## config.mk

```make
export PLATFORM = ihp-sg13g2
export DESIGN_NAME = sc_player_2_move_controller
export DESIGN_NICKNAME = d
export VERILOG_FILES = /design/src/rtl/sc_player_pkg.sv /design/src/rtl/sc_button_debouncer.sv /design/src/rtl/sc_player_2_move_controller.sv
export SDC_FILE = /design/constraint.sdc
export NUM_CORES = 1
export LEC_CHECK = 0
export BUFFER_PORTS_ARGS = -buffer_cell sg13g2_buf_2
export CAP_MARGIN = 20
export CORE_MARGIN = 20
export CORE_UTILIZATION = 51
export CTS_CLUSTER_SIZE = 5
export DETAILED_ROUTE_END_ITERATION = 10
export GPL_TIMING_DRIVEN = 0
export PLACE_DENSITY = 0.87
export SLEW_MARGIN = 10
export SYNTH_ARGS = -nofsm -noshare
export SYNTH_HDL_FRONTEND = slang
export SYNTH_SLANG_ARGS = --single-unit
export TNS_END_PERCENT = 10
```

## constraint.sdc

```tcl
create_clock -name SC_PLAYER_2_MOVE_CONTROLLER_CLOCK_50 -period 0.9 [get_ports SC_PLAYER_2_MOVE_CONTROLLER_CLOCK_50]
set_input_delay 0 -clock SC_PLAYER_2_MOVE_CONTROLLER_CLOCK_50 [delete_from_list [all_inputs] [get_ports SC_PLAYER_2_MOVE_CONTROLLER_CLOCK_50]]
set_output_delay 0 -clock SC_PLAYER_2_MOVE_CONTROLLER_CLOCK_50 [all_outputs]
set_load 0.02 [all_outputs]
```

## src/rtl/sc_player_pkg.sv

```systemverilog
// Shared player-2 command encodings and direction-FSM state type.
// The position register reuses the CMD_* encodings.
package sc_player_pkg;

    localparam logic [1:0] CMD_NONE  = 2'b00;
    localparam logic [1:0] CMD_LEFT  = 2'b01;
    localparam logic [1:0] CMD_RIGHT = 2'b10;

    typedef enum logic [2:0] {
        ST_IDLE,
        ST_FIRST,
        ST_DELAY,
        ST_REPEAT,
        ST_LOCK
    } dir_state_t;

endpackage

```

## src/rtl/sc_button_debouncer.sv

```systemverilog
// Two-flop synchroniser plus debouncer for one active-low pushbutton.
// Produces the debounced pressed level and a one-cycle press-edge pulse.
module sc_button_debouncer #(
    parameter int unsigned DEBOUNCE_CYCLES = 4
) (
    input  logic clk,
    input  logic rst_n,
    input  logic button,
    output logic pressed,
    output logic press
);

    localparam int unsigned CW = $clog2(DEBOUNCE_CYCLES + 1);

    logic [1:0]    sync;
    logic          level;
    logic [CW-1:0] cnt;
    logic          press_q;

    // level keeps the raw button polarity: 1 = released
    always_ff @(posedge clk or negedge rst_n) begin
        if (!rst_n) begin
            sync    <= '1;
            level   <= 1'b1;
            cnt     <= '0;
            press_q <= 1'b0;
        end else begin
            sync    <= {sync[0], button};
            press_q <= 1'b0;
            if (sync[1] != level) begin
                if (cnt >= CW'(DEBOUNCE_CYCLES - 1)) begin
                    level   <= sync[1];
                    cnt     <= '0;
                    press_q <= ~sync[1];
                end else begin
                    cnt <= cnt + 1'b1;
                end
            end else begin
                cnt <= '0;
            end
        end
    end

    assign pressed = ~level;
    assign press   = press_q;

endmodule

```

## src/rtl/sc_player_2_move_controller.sv

```systemverilog
// Player-2 button front end: debounced start load strobe and
// hold-to-repeat left/right shift commands for the position register.
module sc_player_2_move_controller
    import sc_player_pkg::*;
#(
    parameter int unsigned DATAWIDTH       = 8,
    parameter logic [DATAWIDTH-1:0] INIT_POSITION = {{(DATAWIDTH-1){1'b0}}, 1'b1},
    parameter int unsigned DEBOUNCE_CYCLES = 4,
    parameter int unsigned REPEAT_DELAY    = 8,
    parameter int unsigned REPEAT_PERIOD   = 4
) (
    input  logic                 SC_PLAYER_2_MOVE_CONTROLLER_CLOCK_50,
    input  logic                 SC_PLAYER_2_MOVE_CONTROLLER_RESET_InLow,
    input  logic                 SC_PLAYER_2_MOVE_CONTROLLER_enable_InHigh,
    input  logic                 SC_PLAYER_2_MOVE_CONTROLLER_start_InLow,
    input  logic                 SC_PLAYER_2_MOVE_CONTROLLER_left_InLow,
    input  logic                 SC_PLAYER_2_MOVE_CONTROLLER_right_InLow,
    output logic                 SC_PLAYER_2_MOVE_CONTROLLER_load_OutLow,
    output logic [1:0]           SC_PLAYER_2_MOVE_CONTROLLER_shiftselection_Out,
    output logic [DATAWIDTH-1:0] SC_PLAYER_2_MOVE_CONTROLLER_data_OutBUS
);

    localparam int unsigned RPT_MAX = (REPEAT_DELAY > REPEAT_PERIOD) ? REPEAT_DELAY : REPEAT_PERIOD;
    localparam int unsigned RW      = $clog2(RPT_MAX + 1);

    logic clk, rst_n, enable;
    assign clk    = SC_PLAYER_2_MOVE_CONTROLLER_CLOCK_50;
    assign rst_n  = SC_PLAYER_2_MOVE_CONTROLLER_RESET_InLow;
    assign enable = SC_PLAYER_2_MOVE_CONTROLLER_enable_InHigh;

    logic start_level, start_press;
    logic left_level, left_press;
    logic right_level, right_press;

    sc_button_debouncer #(.DEBOUNCE_CYCLES(DEBOUNCE_CYCLES)) u_start (
        .clk(clk), .rst_n(rst_n), .button(SC_PLAYER_2_MOVE_CONTROLLER_start_InLow),
        .pressed(start_level), .press(start_press)
    );
    sc_button_debouncer #(.DEBOUNCE_CYCLES(DEBOUNCE_CYCLES)) u_left (
        .clk(clk), .rst_n(rst_n), .button(SC_PLAYER_2_MOVE_CONTROLLER_left_InLow),
        .pressed(left_level), .press(left_press)
    );
    sc_button_debouncer #(.DEBOUNCE_CYCLES(DEBOUNCE_CYCLES)) u_right (
        .clk(clk), .rst_n(rst_n), .button(SC_PLAYER_2_MOVE_CONTROLLER_right_InLow),
        .pressed(right_level), .press(right_press)
    );

    // Directions act on levels (a held button re-arms when enable rises)
    logic unused_debounce;
    assign unused_debounce = ^{start_level, left_press, right_press};

    dir_state_t    state, state_n;
    logic [RW-1:0] cnt, cnt_n;
    logic [RW-1:0] limit;
    logic [1:0]    dir, dir_n;
    logic [1:0]    shift_q, shift_n;
    logic          load_q;
    logic          held, both;

    always_ff @(posedge clk or negedge rst_n) begin
        if (!rst_n) begin
            state   <= ST_IDLE;
            cnt     <= '0;
            dir     <= CMD_NONE;
            shift_q <= CMD_NONE;
            load_q  <= 1'b1;
        end else begin
            state   <= state_n;
            cnt     <= cnt_n;
            dir     <= dir_n;
            shift_q <= shift_n;
            load_q  <= ~start_press;
        end
    end

    always_comb begin
        state_n = state;
        cnt_n   = cnt;
        dir_n   = dir;
        shift_n = CMD_NONE;
        both    = left_level & right_level;
        held    = (dir == CMD_LEFT) ? left_level : right_level;
        limit   = (state == ST_REPEAT) ? RW'(REPEAT_PERIOD) : RW'(REPEAT_DELAY);

        if (!enable) begin
            state_n = ST_IDLE;
            cnt_n   = '0;
        end else begin
            case (state)
                ST_IDLE: begin
                    if (both) begin
                        state_n = ST_LOCK;
                    end else if (left_level || right_level) begin
                        dir_n   = left_level ? CMD_LEFT : CMD_RIGHT;
                        shift_n = dir_n;
                        state_n = ST_FIRST;
                        cnt_n   = RW'(1);
                    end
                end
                // cnt holds cycles elapsed since the most recent pulse
                ST_FIRST, ST_DELAY, ST_REPEAT: begin
                    if (both) begin
                        state_n = ST_LOCK;
                        cnt_n   = '0;
                    end else if (!held) begin
                        state_n = ST_IDLE;
                        cnt_n   = '0;
                    end else if (cnt >= limit) begin
                        shift_n = dir;
                        state_n = ST_REPEAT;
                        cnt_n   = RW'(1);
                    end else begin
                        cnt_n   = cnt + 1'b1;
                        state_n = (state == ST_REPEAT) ? ST_REPEAT : ST_DELAY;
                    end
                end
                ST_LOCK: begin
                    if (!left_level && !right_level) state_n = ST_IDLE;
                end
                default: state_n = ST_IDLE;
            endcase
        end

        if (start_press && shift_n != CMD_NONE) begin
            shift_n = CMD_NONE;
            state_n = ST_IDLE;
            cnt_n   = '0;
        end
    end

    assign SC_PLAYER_2_MOVE_CONTROLLER_load_OutLow        = load_q;
    assign SC_PLAYER_2_MOVE_CONTROLLER_shiftselection_Out = shift_q;
    assign SC_PLAYER_2_MOVE_CONTROLLER_data_OutBUS        = INIT_POSITION;

endmodule
```

==> results of run 1 <==
-- what timing repair did --
| action | in CTS | in global routing |
|---|---|---|
| hold buffers | 4 | 0 |
| pin swaps | 14 | 11 |
| endpoints found under the setup margin | 10 | 10 |
| setup buffers | 12 | 1 |
| gates resized for setup | 21 | 6 |
| endpoints found under the hold margin | 4 | 0 |
-- synthesized netlist by cell type, types with 3 or more instances --
master	n	area, sq um
a21o_1	3	38.1
a21oi_1	11	99.8
and2_1	4	36.3
and4_1	3	43.5
buf_1	8	58.1
dfrbpq_1	28	1370
inv_1	13	70.8
mux2_1	3	54.4
nand2_1	7	50.8
nand2b_1	5	45.4
nand3_1	6	54.4
nand4_1	7	76.2
nor2_1	9	65.3
nor2b_2	3	38.1
nor3_1	3	27.2
o21ai_1	8	72.6
xnor2_1	7	102
-- layout by cell type (no fill, tap or decap), types with 3 or more instances in the layout --
cell type	synthesis	routed
a21o_1	3	3
a21oi_1	11	8
a21oi_2	0	3
and2_1	4	4
and4_1	3	3
buf_1	8	22
buf_2	1	9
buf_4	2	7
buf_8	1	7
dfrbpq_1	28	23
dfrbpq_2	0	5
dlygate4sd3_1	0	4
inv_1	13	13
mux2_1	3	3
nand2_1	7	7
nand2b_1	5	5
nand3_1	6	6
nand4_1	7	7
nor2_1	9	9
nor2b_2	3	4
nor3_1	3	3
o21ai_1	8	8
tielo	1	7
xnor2_1	7	7
-- flip-flops by register name, summed over array words and instances (netlist names) --
| signal | flops |
|---|---|
| state | 3 |
| dir | 2 |
| u_start.level | 1 |
| SC_PLAYER_2_MOVE_CONTROLLER_load_OutLow | 1 |
| u_start.cnt | 2 |
| u_right.sync | 2 |
| u_start.press | 1 |
| u_right.cnt | 2 |
| SC_PLAYER_2_MOVE_CONTROLLER_shiftselection_Out | 2 |
| u_right.level | 1 |
| u_start.sync | 2 |
| u_left.sync | 2 |
| u_left.cnt | 2 |
| cnt | 4 |
| u_left.level | 1 |
-- report_power, final --
part	switching [W]	internal [W]	total, W
Sequential	0.000151	0.00211	0.00226
Combinational	0.000781	0.000970	0.00175
Clock	0.000247	0.000205	0.000453
-- kinds of logic (layout without fill, tap and decap cells) --
group	Yosys count	after routing	share of synthesized area, %
XOR/XNOR	7	7	4.03
other	2	8	0.576
AO/OA/AOI/OAI	24	24	9.21
multiplexers	5	5	3.74
buffers and inverters	25	63	7.56
flip-flops	28	28	54.4
AND/OR/NAND/NOR	54	54	20.4
-- area by class of cell --
type	instances	share of cell area, %
flip-flops and latches	28	44.7
multi-input cells	90	31.2
repair buffers	33	13.5
plain buffers	12	4.17
clock buffers	5	2.35
inverters	13	2.29
tie cells	8	1.88
-- how the worst max path moves through the flow --
stage / cells past startpoint / to / slack, ns / start
final: 6 / SC_PLAYER_2_MOVE_CONTROLLER_shiftselection_Out[1]$_DFF_PN0_ / -0.08 / u_left.level$_DFFE_PN1P_
after global routing: 6 / SC_PLAYER_2_MOVE_CONTROLLER_shiftselection_Out[1]$_DFF_PN0_ / -0.12 / u_left.level$_DFFE_PN1P_
after CTS: 6 / cnt[1]$_DFFE_PN0P_ / -0.04 / u_left.level$_DFFE_PN1P_
after detailed placement: 6 / state[0]$_DFFE_PN0P_ / -0.23 / u_right.level$_DFFE_PN1P_
after global placement: 4 / state[1]$_DFFE_PN0P_ / -0.04 / dir[0]$_DFFE_PN0P_
after floorplan: 5 / state[0]$_DFFE_PN0P_ / 0.01 / u_right.level$_DFFE_PN1P_
-- metal layers --
| layer | track usage (%) | part of all wire, % | vias to the layer above | routed length [um] |
|---|---|---|---|---|
| Metal3 | 6.62 | 35 | 52 | 1570 |
| Metal4 | 0.236 | 7.1 | 0 | 316 |
| Metal1 | - | - | 585 | - |
| Metal5 | 0 | 0 | - | 0 |
| Metal2 | 16.0 | 57 | 467 | 2550 |
-- per-stage QoR --
step / power [W] / hold WS (ns) / TNS [ns]
finish: 0.00447 / 0.0536 / -0.530
global route: 0.00470 / 0.0335 / -0.926
CTS: 0.00430 / 0.0251 / -0.283
detailed placement: 0.00347 / 0.109 / -1.62
global placement: 0.00334 / 0.108 / -0.101
floorplan: 0.00316 / 0.0508 / 0
-- worst min-delay path, stage by stage --
cell and delay, ns:
buf_2 0.08, a21oi_2 0.08, a22oi_1 0.06
==> results_dict.tcl, run 1 <==
set metrics [dict create \
    r2r_cells 6 \
    drcViolationCount 0 \
    fill_cells 219 \
    violations "negative setup slack" \
    final.period_utilization_pct 109 \
    grt_util_all_layers_pct 5.39 \
    ys_seq_area_share_pct 54.4 \
    hpwl_um 3120 \
    outcome "finished with violations" \
    crit_chain "buf_8 > nor2b_2 > mux2_2 > buf_1 > nand4_1 > a21oi_1" \
    setup_ws_ns -0.0777 \
    cp-start-kind "flop" \
    drv_fanout 0 \
    worstSetupPathType "flop to flop" \
    gp_congestion 0.516 \
    cp.arrival_ns 1.05 \
    post-place-cells 167 \
    synth_flop_cell "dfrbpq_1" \
    min_path_cells 3 \
    die-width_um 110 \
    critPathBufInv 2 \
    vdd_ir_drop_max_v 0.00940 \
    clk_latency_ns 0.20 \
    synth_warnings 1 \
    ys_ff_latch 28 \
    postRouteAntennaNets 0 \
    viasPerCell 5.84 \
    fin_area_sq_mm 0.00309 \
    cp_max_fo 7 \
    reg2reg_slack_ns -0.08 \
    final_layout_size_suffix_gt1_share_pct 21.7 \
    synth.avg_cell_area_sq_um 17.4 \
    antenna_found_initial 0 \
    worst_r2r_endpoint "SC_PLAYER_2_MOVE_CONTROLLER_shiftselection_Out[1]$_DFF_PN0_" \
    fin_skew_ns 0.00333 \
    io-pin-count 17 \
    drt_iter0_drc 58 \
    multi_input_comb_area_sq_um 963 \
    slowest_stage "dfrbpq_2" \
    grt_first_pass_wirelength_um 7220 \
    taps 0 \
    place_area_sq_mm 0.00269 \
    hp-start "SC_PLAYER_2_MOVE_CONTROLLER_enable_InHigh" \
    rsz0062_at_grt "true" \
    yosysUniqueCellTypes 29 \
    wl_per_cell_um 23.5 \
    wl_um 4440 \
    final_cells 189 \
    crit_required_ns 0.97 \
    hold_viol_final 0 \
    h-tree-depth 2 \
    clock_sinks 28 \
    hold_path.class "input pin to flop" \
    clkTransAtPathRegs_ns 0.05 \
    finalMaxSlewViolations 0 \
    die-area_sq_mm 0.0122 \
    via_count 1104 \
    netlist_area_sq_mm 0.00252 \
    postLayoutCoreUtil_pct 68.7 \
    cts_made_buffers 5 \
    num_rows 17 \
    finalCriticalPeriod_ns 0.978 \
    reg2reg_from "u_left.level$_DFFE_PN1P_" \
    initial_core_util_pct 56.0 \
    max_freq_mhz 1020 \
    syn2layout_area_growth_pct 22.7 \
    overflow 0 \
    cts_root_buf "buf_4" \
    n_antenna_cell 0 \
    crit_family "flip-flops" \
    setup_viol 10 \
    endpoint_kind "flop" \
    clk_path_buf_depth 2 \
    tritoncts "built" \
    tightest_slew_ns 0.232 \
    max_stage_delay_ns 0.22 \
    power_density_mw_per_mm2 1440 \
    nets 197 \
    grt_pass1_vias 1153 \
    portBuffers 7 \
    grt_max_degree 9 \
    seq_area_sq_mm 0.00138 \
    max_slew_margin_pct 90.8 \
    dr.pass1.iters 4 \
    place_ws_ns -0.231 \
    synth_cells 145 \
    core_sq_mm 0.00450 \
    leakage_nw 108 \
    die_h_um 110 \
    cap_violations 0 \
    min_delay_worst_endpoint "cnt[2]$_DFFE_PN0P_" \
]
Note: power is estimated with default switching activity, not from simulation.
==> inputs of run 2 (changes only) <==
--- a/config.mk
+++ b/config.mk
@@ -5,10 +5,11 @@
 export SDC_FILE = /design/constraint.sdc
 export NUM_CORES = 1
 export LEC_CHECK = 0
+export ABC_AREA = 1
 export BUFFER_PORTS_ARGS = -buffer_cell sg13g2_buf_2
 export CAP_MARGIN = 20
 export CORE_MARGIN = 20
-export CORE_UTILIZATION = 51
+export CORE_UTILIZATION = 50
 export CTS_CLUSTER_SIZE = 5
 export DETAILED_ROUTE_END_ITERATION = 10
 export GPL_TIMING_DRIVEN = 0
==> run 2 against run 1 <==
  * Worst hold slack got worse by 0.027 ns
  * Clock power shrank 13%
  * Combinational power fell by 39%
  * Cell count stayed put
  * The flow still finishes with violations (negative setup slack)
==> results_dict.tcl, run 2 <==
set metrics [dict create \
    outcome "finished with violations" \
    violations "negative setup slack" \
    max_stage_delay_ns 0.21 \
    cp.arrival_ns 1.32 \
    h-tree-depth 2 \
    drt_iter0_drc 98 \
    cp_max_fo 3 \
    nets 194 \
    ys_ff_latch 28 \
    route.metal4.wl_um 317 \
    core_sq_mm 0.00435 \
    reg2reg_slack_ns -0.33 \
    critPathMostFrequentCell "buf_1" \
    crit_chain "inv_2 > o21ai_1 > nand3_1 > buf_4 > nor2_2 > a21oi_2 > buf_1 > buf_1 > buf_1 > buf_1 > nor2_2" \
    total_power_w 0.00381 \
    postRouteAntennaNets 0 \
    grt_util_all_layers_pct 4.89 \
    fill_cells 228 \
    synth.avg_cell_area_sq_um 16.3 \
    seq_area_sq_mm 0.00138 \
    tritoncts "built" \
    max_slew_margin_pct 90.2 \
    tightest_slew_ns 0.246 \
    clock_sinks 28 \
    rsz0062_at_grt "true" \
    drv_fanout 0 \
    endpoint_kind "flop" \
    ys_seq_area_share_pct 59.3 \
    clkTransAtPathRegs_ns 0.07 \
    multi_input_comb_area_sq_um 811 \
    cap_violations 0 \
    final.period_utilization_pct 137 \
    worstSetupPathType "flop to flop" \
    die-width_um 108 \
    yosysMostFrequentCell "dfrbpq_1" \
    synth_flop_cell "dfrbpq_1" \
    grt_pass1_vias 1015 \
    synthTopCellsByCount "28 x dfrbpq_1, 26 x nand2_1, 18 x nor2_1" \
    initial_core_util_pct 53.2 \
    n_antenna_cell 0 \
    cp-start-kind "flop" \
    drcViolationCount 0 \
    synth_warnings 1 \
    syn2layout_area_growth_pct 19.6 \
    largest-register "cnt" \
    grt_max_degree 9 \
    overflow 0 \
    vdd_ir_drop_max_v 0.0111 \
    leakage_nw 113 \
    wl_um 3890 \
    clk_path_buf_depth 2 \
    synth_xor_area_share_pct 1.88 \
    synth_comb_area_leader "simple AND/OR/NAND/NOR gates" \
    viasPerCell 5.67 \
    fin_skew_ns 0.00570 \
    num_rows 17 \
    final_layout_size_suffix_gt1_share_pct 21.2 \
    cts_made_buffers 5 \
    power_density_mw_per_mm2 1380 \
    yosysUniqueCellTypes 25 \
    synth_area_leaders "dfrbpq_1 59%, nand2_1 8.2%, nor2_1 5.6%, inv_1 3.3%, nand3_1 3.1%" \
    finalMaxSlewViolations 0 \
    hold_path.class "input pin to flop" \
    max_freq_mhz 811 \
    io-pin-count 17 \
    via_count 1071 \
    clk_latency_ns 0.21 \
    hpwl_um 2740 \
    synth_cells 142 \
    crit_required_ns 0.99 \
    synth.mux.area_fraction_pct 0 \
    hold_viol_final 0 \
    cts_root_buf "buf_2" \
    top_regs "cnt: 4 flops, state: 3 flops" \
    die_h_um 108 \
    wl_per_cell_um 20.6 \
    wirelength_metal2_um 2070 \
    largest_reg_flops 4 \
    setup_viol 8 \
    most-common-layout-cells "31 x buf_1, 22 x nand2_1, 21 x dfrbpq_1" \
    antenna_found_initial 0 \
    taps 0 \
    final_common_cell "buf_1" \
    slowest_stage "dfrbpq_2" \
    grt_first_pass_wirelength_um 6240 \
    synth_compound_area_share_pct 4.71 \
    tns_ns -2.18 \
    synthSimpleGateAreaFrac_pct 27.1 \
    setup_ws_ns -0.333 \
    place_ws_ns -0.330 \
    post-place-cells 161 \
    netlist_area_sq_mm 0.00231 \
    yosysTopAreaCell "dfrbpq_1" \
    dr_wl_metal3_um 1500 \
    final_cells 189 \
    gp_congestion 0.489 \
    finalCriticalPeriod_ns 1.23 \
    portBuffers 8 \
    die-area_sq_mm 0.0117 \
    yosys.area.top_type_share_pct 59.3 \
    dr.pass1.iters 4 \
]
==> run 2: final timing paths <==
check,start,depth (start not counted),endpoint
worst max register to register,dir[0]$_DFFE_PN0P_,11,SC_PLAYER_2_MOVE_CONTROLLER_shiftselection_Out[1]$_DFF_PN0_
min in group asynchronous,SC_PLAYER_2_MOVE_CONTROLLER_RESET_InLow,3,state[1]$_DFFE_PN0P_
worst max-delay path,dir[0]$_DFFE_PN0P_,11,SC_PLAYER_2_MOVE_CONTROLLER_shiftselection_Out[1]$_DFF_PN0_
max in group asynchronous,SC_PLAYER_2_MOVE_CONTROLLER_RESET_InLow,3,SC_PLAYER_2_MOVE_CONTROLLER_shiftselection_Out[0]$_DFF_PN0_
worst min register to register,u_right.sync[0]$_DFF_PN1_,0,u_right.sync[1]$_DFF_PN1_
worst min-delay path,SC_PLAYER_2_MOVE_CONTROLLER_enable_InHigh,3,SC_PLAYER_2_MOVE_CONTROLLER_shiftselection_Out[0]$_DFF_PN0_
==> run 2: power breakdown <==
group / total [W] / switching (W) / internal [W]
logic: 0.00107 / 0.000615 / 0.000455
clock network: 0.000395 / 0.000246 / 0.000149
registers: 0.00235 / 0.000181 / 0.00217
==> run 2: critical path, delay by kind of cell, from the launching register on <==
| family | cells | cell delay [ns] |
|---|---|---|
| buffers and inverters | 6 | 0.41 |
| flip-flops | 1 | 0.21 |
| AO/OA/AOI/OAI | 2 | 0.24 |
| AND/OR/NAND/NOR | 3 | 0.24 |
==> run 2: timing repair <==
action                                 4_1_cts  5_1_grt
endpoints found under the hold margin        4        0
cloned                                       0        0
setup buffers                               13        3
pin swaps                                    3        3
hold buffers                                 4        0
gates resized for setup                      9        5
setup endpoints to repair                    9        9
==> run 2: routing by layer <==
layer / share of wire, % / vias up / GRT usage, %
Metal1: - / 544 / -
Metal2: 53 / 468 / 13.1
Metal3: 39 / 59 / 7.11
Metal4: 8.1 / 0 / 0.163
Metal5: 0 / - / 0
==> run 2: cell type report <==
class / count / area share [%]
plain buffers: 8 / 2.10
tie cells: 8 / 2.10
repair buffers: 33 / 10.8
flip-flops and latches: 28 / 50.0
inverters: 16 / 3.28
multi-input cells: 88 / 29.3
clock buffers: 8 / 2.43
==> run 2: cell families after synthesis <==
logic type | Yosys count
flip-flops | 28
other | 2
AO/OA/AOI/OAI | 11
XOR/XNOR | 3
buffers and inverters | 24
AND/OR/NAND/NOR | 74
==> run 2: metrics by stage <==
| step | instance area (sq um) | utilization (%) | hold WS (ns) |
|---|---|---|---|
| after detailed placement | 2470 | 56.7 | 0.109 |
| after floorplan | 2360 | - | 0.0508 |
| after CTS | 2720 | 62.5 | 0.00959 |
| final | 2770 | 63.6 | 0.0264 |
| after global placement | 2430 | 55.9 | 0.108 |
| after global routing | 2770 | 63.6 | 0.00953 |
==> inputs of run 3 (changes only) <==
--- a/config.mk
+++ b/config.mk
@@ -9,11 +9,12 @@
 export BUFFER_PORTS_ARGS = -buffer_cell sg13g2_buf_2
 export CAP_MARGIN = 20
 export CORE_MARGIN = 20
-export CORE_UTILIZATION = 50
+export CORE_UTILIZATION = 52
+export CTS_BUF_LIST = sg13g2_buf_4
 export CTS_CLUSTER_SIZE = 5
 export DETAILED_ROUTE_END_ITERATION = 10
 export GPL_TIMING_DRIVEN = 0
-export PLACE_DENSITY = 0.87
+export PLACE_DENSITY = 0.9
 export SLEW_MARGIN = 10
 export SYNTH_ARGS = -nofsm -noshare
 export SYNTH_HDL_FRONTEND = slang
==> run 3 against run 2 <==
  * The run still ends with negative setup slack unresolved
  * Combinational power increased by 20%
  * First-iteration DRC count increased by 43%
  * Die area decreased by 2.4%
  * Count of clock-buffer cells in the layout decreased by 3
  * Via count increased by 7.6%
==> results_dict.tcl, run 3 (same netlist as run 2, synthesis figures left out) <==
set metrics [dict create \
    viasPerCell 5.67 \
    wl_um 4310 \
    crit_required_ns 0.97 \
    cts_root_buf "buf_4" \
    hpwl_um 2700 \
    via_count 1152 \
    grt_util_all_layers_pct 5.57 \
    dr.pass1.iters 4 \
    finalMaxSlewViolations 0 \
    slowest_stage "dfrbpq_2" \
    leakage_nw 84.0 \
    fin_skew_ns 0.00377 \
    num_rows 16 \
    n_antenna_cell 0 \
    cp_max_fo 6 \
    die_h_um 107 \
    grt_pass1_vias 1106 \
    top_regs "cnt: 4 flops, state: 3 flops" \
    final_common_cell "buf_1" \
    cap_violations 0 \
    max_slew_margin_pct 90.5 \
    cp.arrival_ns 1.27 \
    grt_max_degree 9 \
    vdd_ir_drop_max_v 0.0133 \
    final_layout_size_suffix_gt1_share_pct 21.2 \
    crit_family "simple AND/OR/NAND/NOR gates" \
    rsz0062_at_grt "true" \
    die-area_sq_mm 0.0114 \
    crit_chain "nor3_2 > nor2b_2 > nand3_1 > buf_4 > nor2_2 > nor3_2 > nand2_2 > nand2_2 > buf_1 > nand3_1 > a21oi_1" \
    fill_cells 195 \
    largest-register "cnt" \
    syn2layout_area_growth_pct 25.2 \
    setup_ws_ns -0.299 \
    clkTransAtPathRegs_ns 0.05 \
    drcViolationCount 0 \
    h-tree-depth 2 \
    power_density_mw_per_mm2 1430 \
    max_stage_delay_ns 0.22 \
    clock_sinks 28 \
    finalCriticalPeriod_ns 1.20 \
    max_freq_mhz 834 \
    tns_ns -1.93 \
    postRouteAntennaNets 0 \
    final.period_utilization_pct 133 \
    initial_core_util_pct 57.7 \
    nets 208 \
    multi_input_comb_area_sq_um 818 \
    gp_congestion 0.482 \
    violations "negative setup slack" \
    worstSetupPathType "flop to flop" \
    cts_made_buffers 5 \
    setup_viol 9 \
    most-common-layout-cells "42 x buf_1, 22 x nand2_1, 21 x dfrbpq_1" \
    tightest_slew_ns 0.238 \
    tritoncts "built" \
    endpoint_kind "flop" \
    clk_latency_ns 0.20 \
    largest_reg_flops 4 \
    taps 0 \
    clk_path_buf_depth 2 \
    grt_first_pass_wirelength_um 6720 \
    io-pin-count 17 \
    core_sq_mm 0.00401 \
    antenna_found_initial 0 \
    critPathBufInv 2 \
    hold_viol_final 0 \
    wl_per_cell_um 21.2 \
    outcome "finished with violations" \
    portBuffers 8 \
    drt_iter0_drc 140 \
    seq_area_sq_mm 0.00138 \
    cp-start-kind "flop" \
    hold_path.class "input pin to flop" \
    overflow 0 \
    drv_fanout 0 \
    hold-worst-slack_ns 0.00957 \
    die-width_um 107 \
]
==> run 3: worst min-delay path: stages <==
cell and delay (ns):
buf_2 0.08, nand2_1 0.04, o21ai_1 0.05
==> run 3: repair_timing <==
action / in CTS / in global routing
gates resized for setup: 13 / 5
endpoints found under the hold margin: 3 / 0
hold buffers: 3 / 0
setup buffers: 27 / 5
endpoints found under the setup margin: 9 / 10
pin swaps: 7 / 3
==> run 3: stage by stage <==
stage	area, sq um	setup slack, ns	util, %	total power (W)	cells
floorplan	2360	-0.130	-	0.00297	148
global placement	2430	-0.258	60.7	0.00313	156
detailed placement	2470	-0.313	61.6	0.00320	161
CTS	2840	-0.240	70.8	0.00396	198
global route	2900	-0.396	72.3	0.00432	203
finish	2900	-0.299	72.3	0.00413	203
==> run 3: worst paths after layout <==
check	to	slack, ns	startpoint	depth (start not counted)
max	state[0]$_DFFE_PN0P_	-0.30	u_left.level$_DFFE_PN1P_	11
min	state[2]$_DFFE_PN0P_	0.01	SC_PLAYER_2_MOVE_CONTROLLER_enable_InHigh	3
max reg2reg	state[0]$_DFFE_PN0P_	-0.30	u_left.level$_DFFE_PN1P_	11
min reg2reg	u_left.sync[1]$_DFF_PN1_	0.20	u_left.sync[0]$_DFF_PN1_	0
max in group asynchronous	u_left.cnt[0]$_DFF_PN0_	0.28	SC_PLAYER_2_MOVE_CONTROLLER_RESET_InLow	4
min in group asynchronous	u_start.cnt[1]$_DFF_PN0_	0.09	SC_PLAYER_2_MOVE_CONTROLLER_RESET_InLow	2
==> run 3: report_power, final <==
part           switching, W  total, W  internal (W)
combinational      0.000716   0.00128      0.000567
clock              0.000261  0.000477      0.000216
sequential         0.000186   0.00237       0.00218
==> run 3: routing by layer <==
layer   wire [um]  track usage (%)
Metal2       2260             15.2
Metal3       1600             7.11
Metal4        456             1.18
Metal5          0                0
==> run 3: cell type report <==
class	instances	area share, %
Sequential cell	28	47.8
Multi-Input combinational cell	88	28.3
Timing Repair Buffer	47	13.5
Inverter	16	3.32
Clock buffer	5	2.51
Buffer	8	2.01
Tie cell	8	2.01
Clock inverter	3	0.564
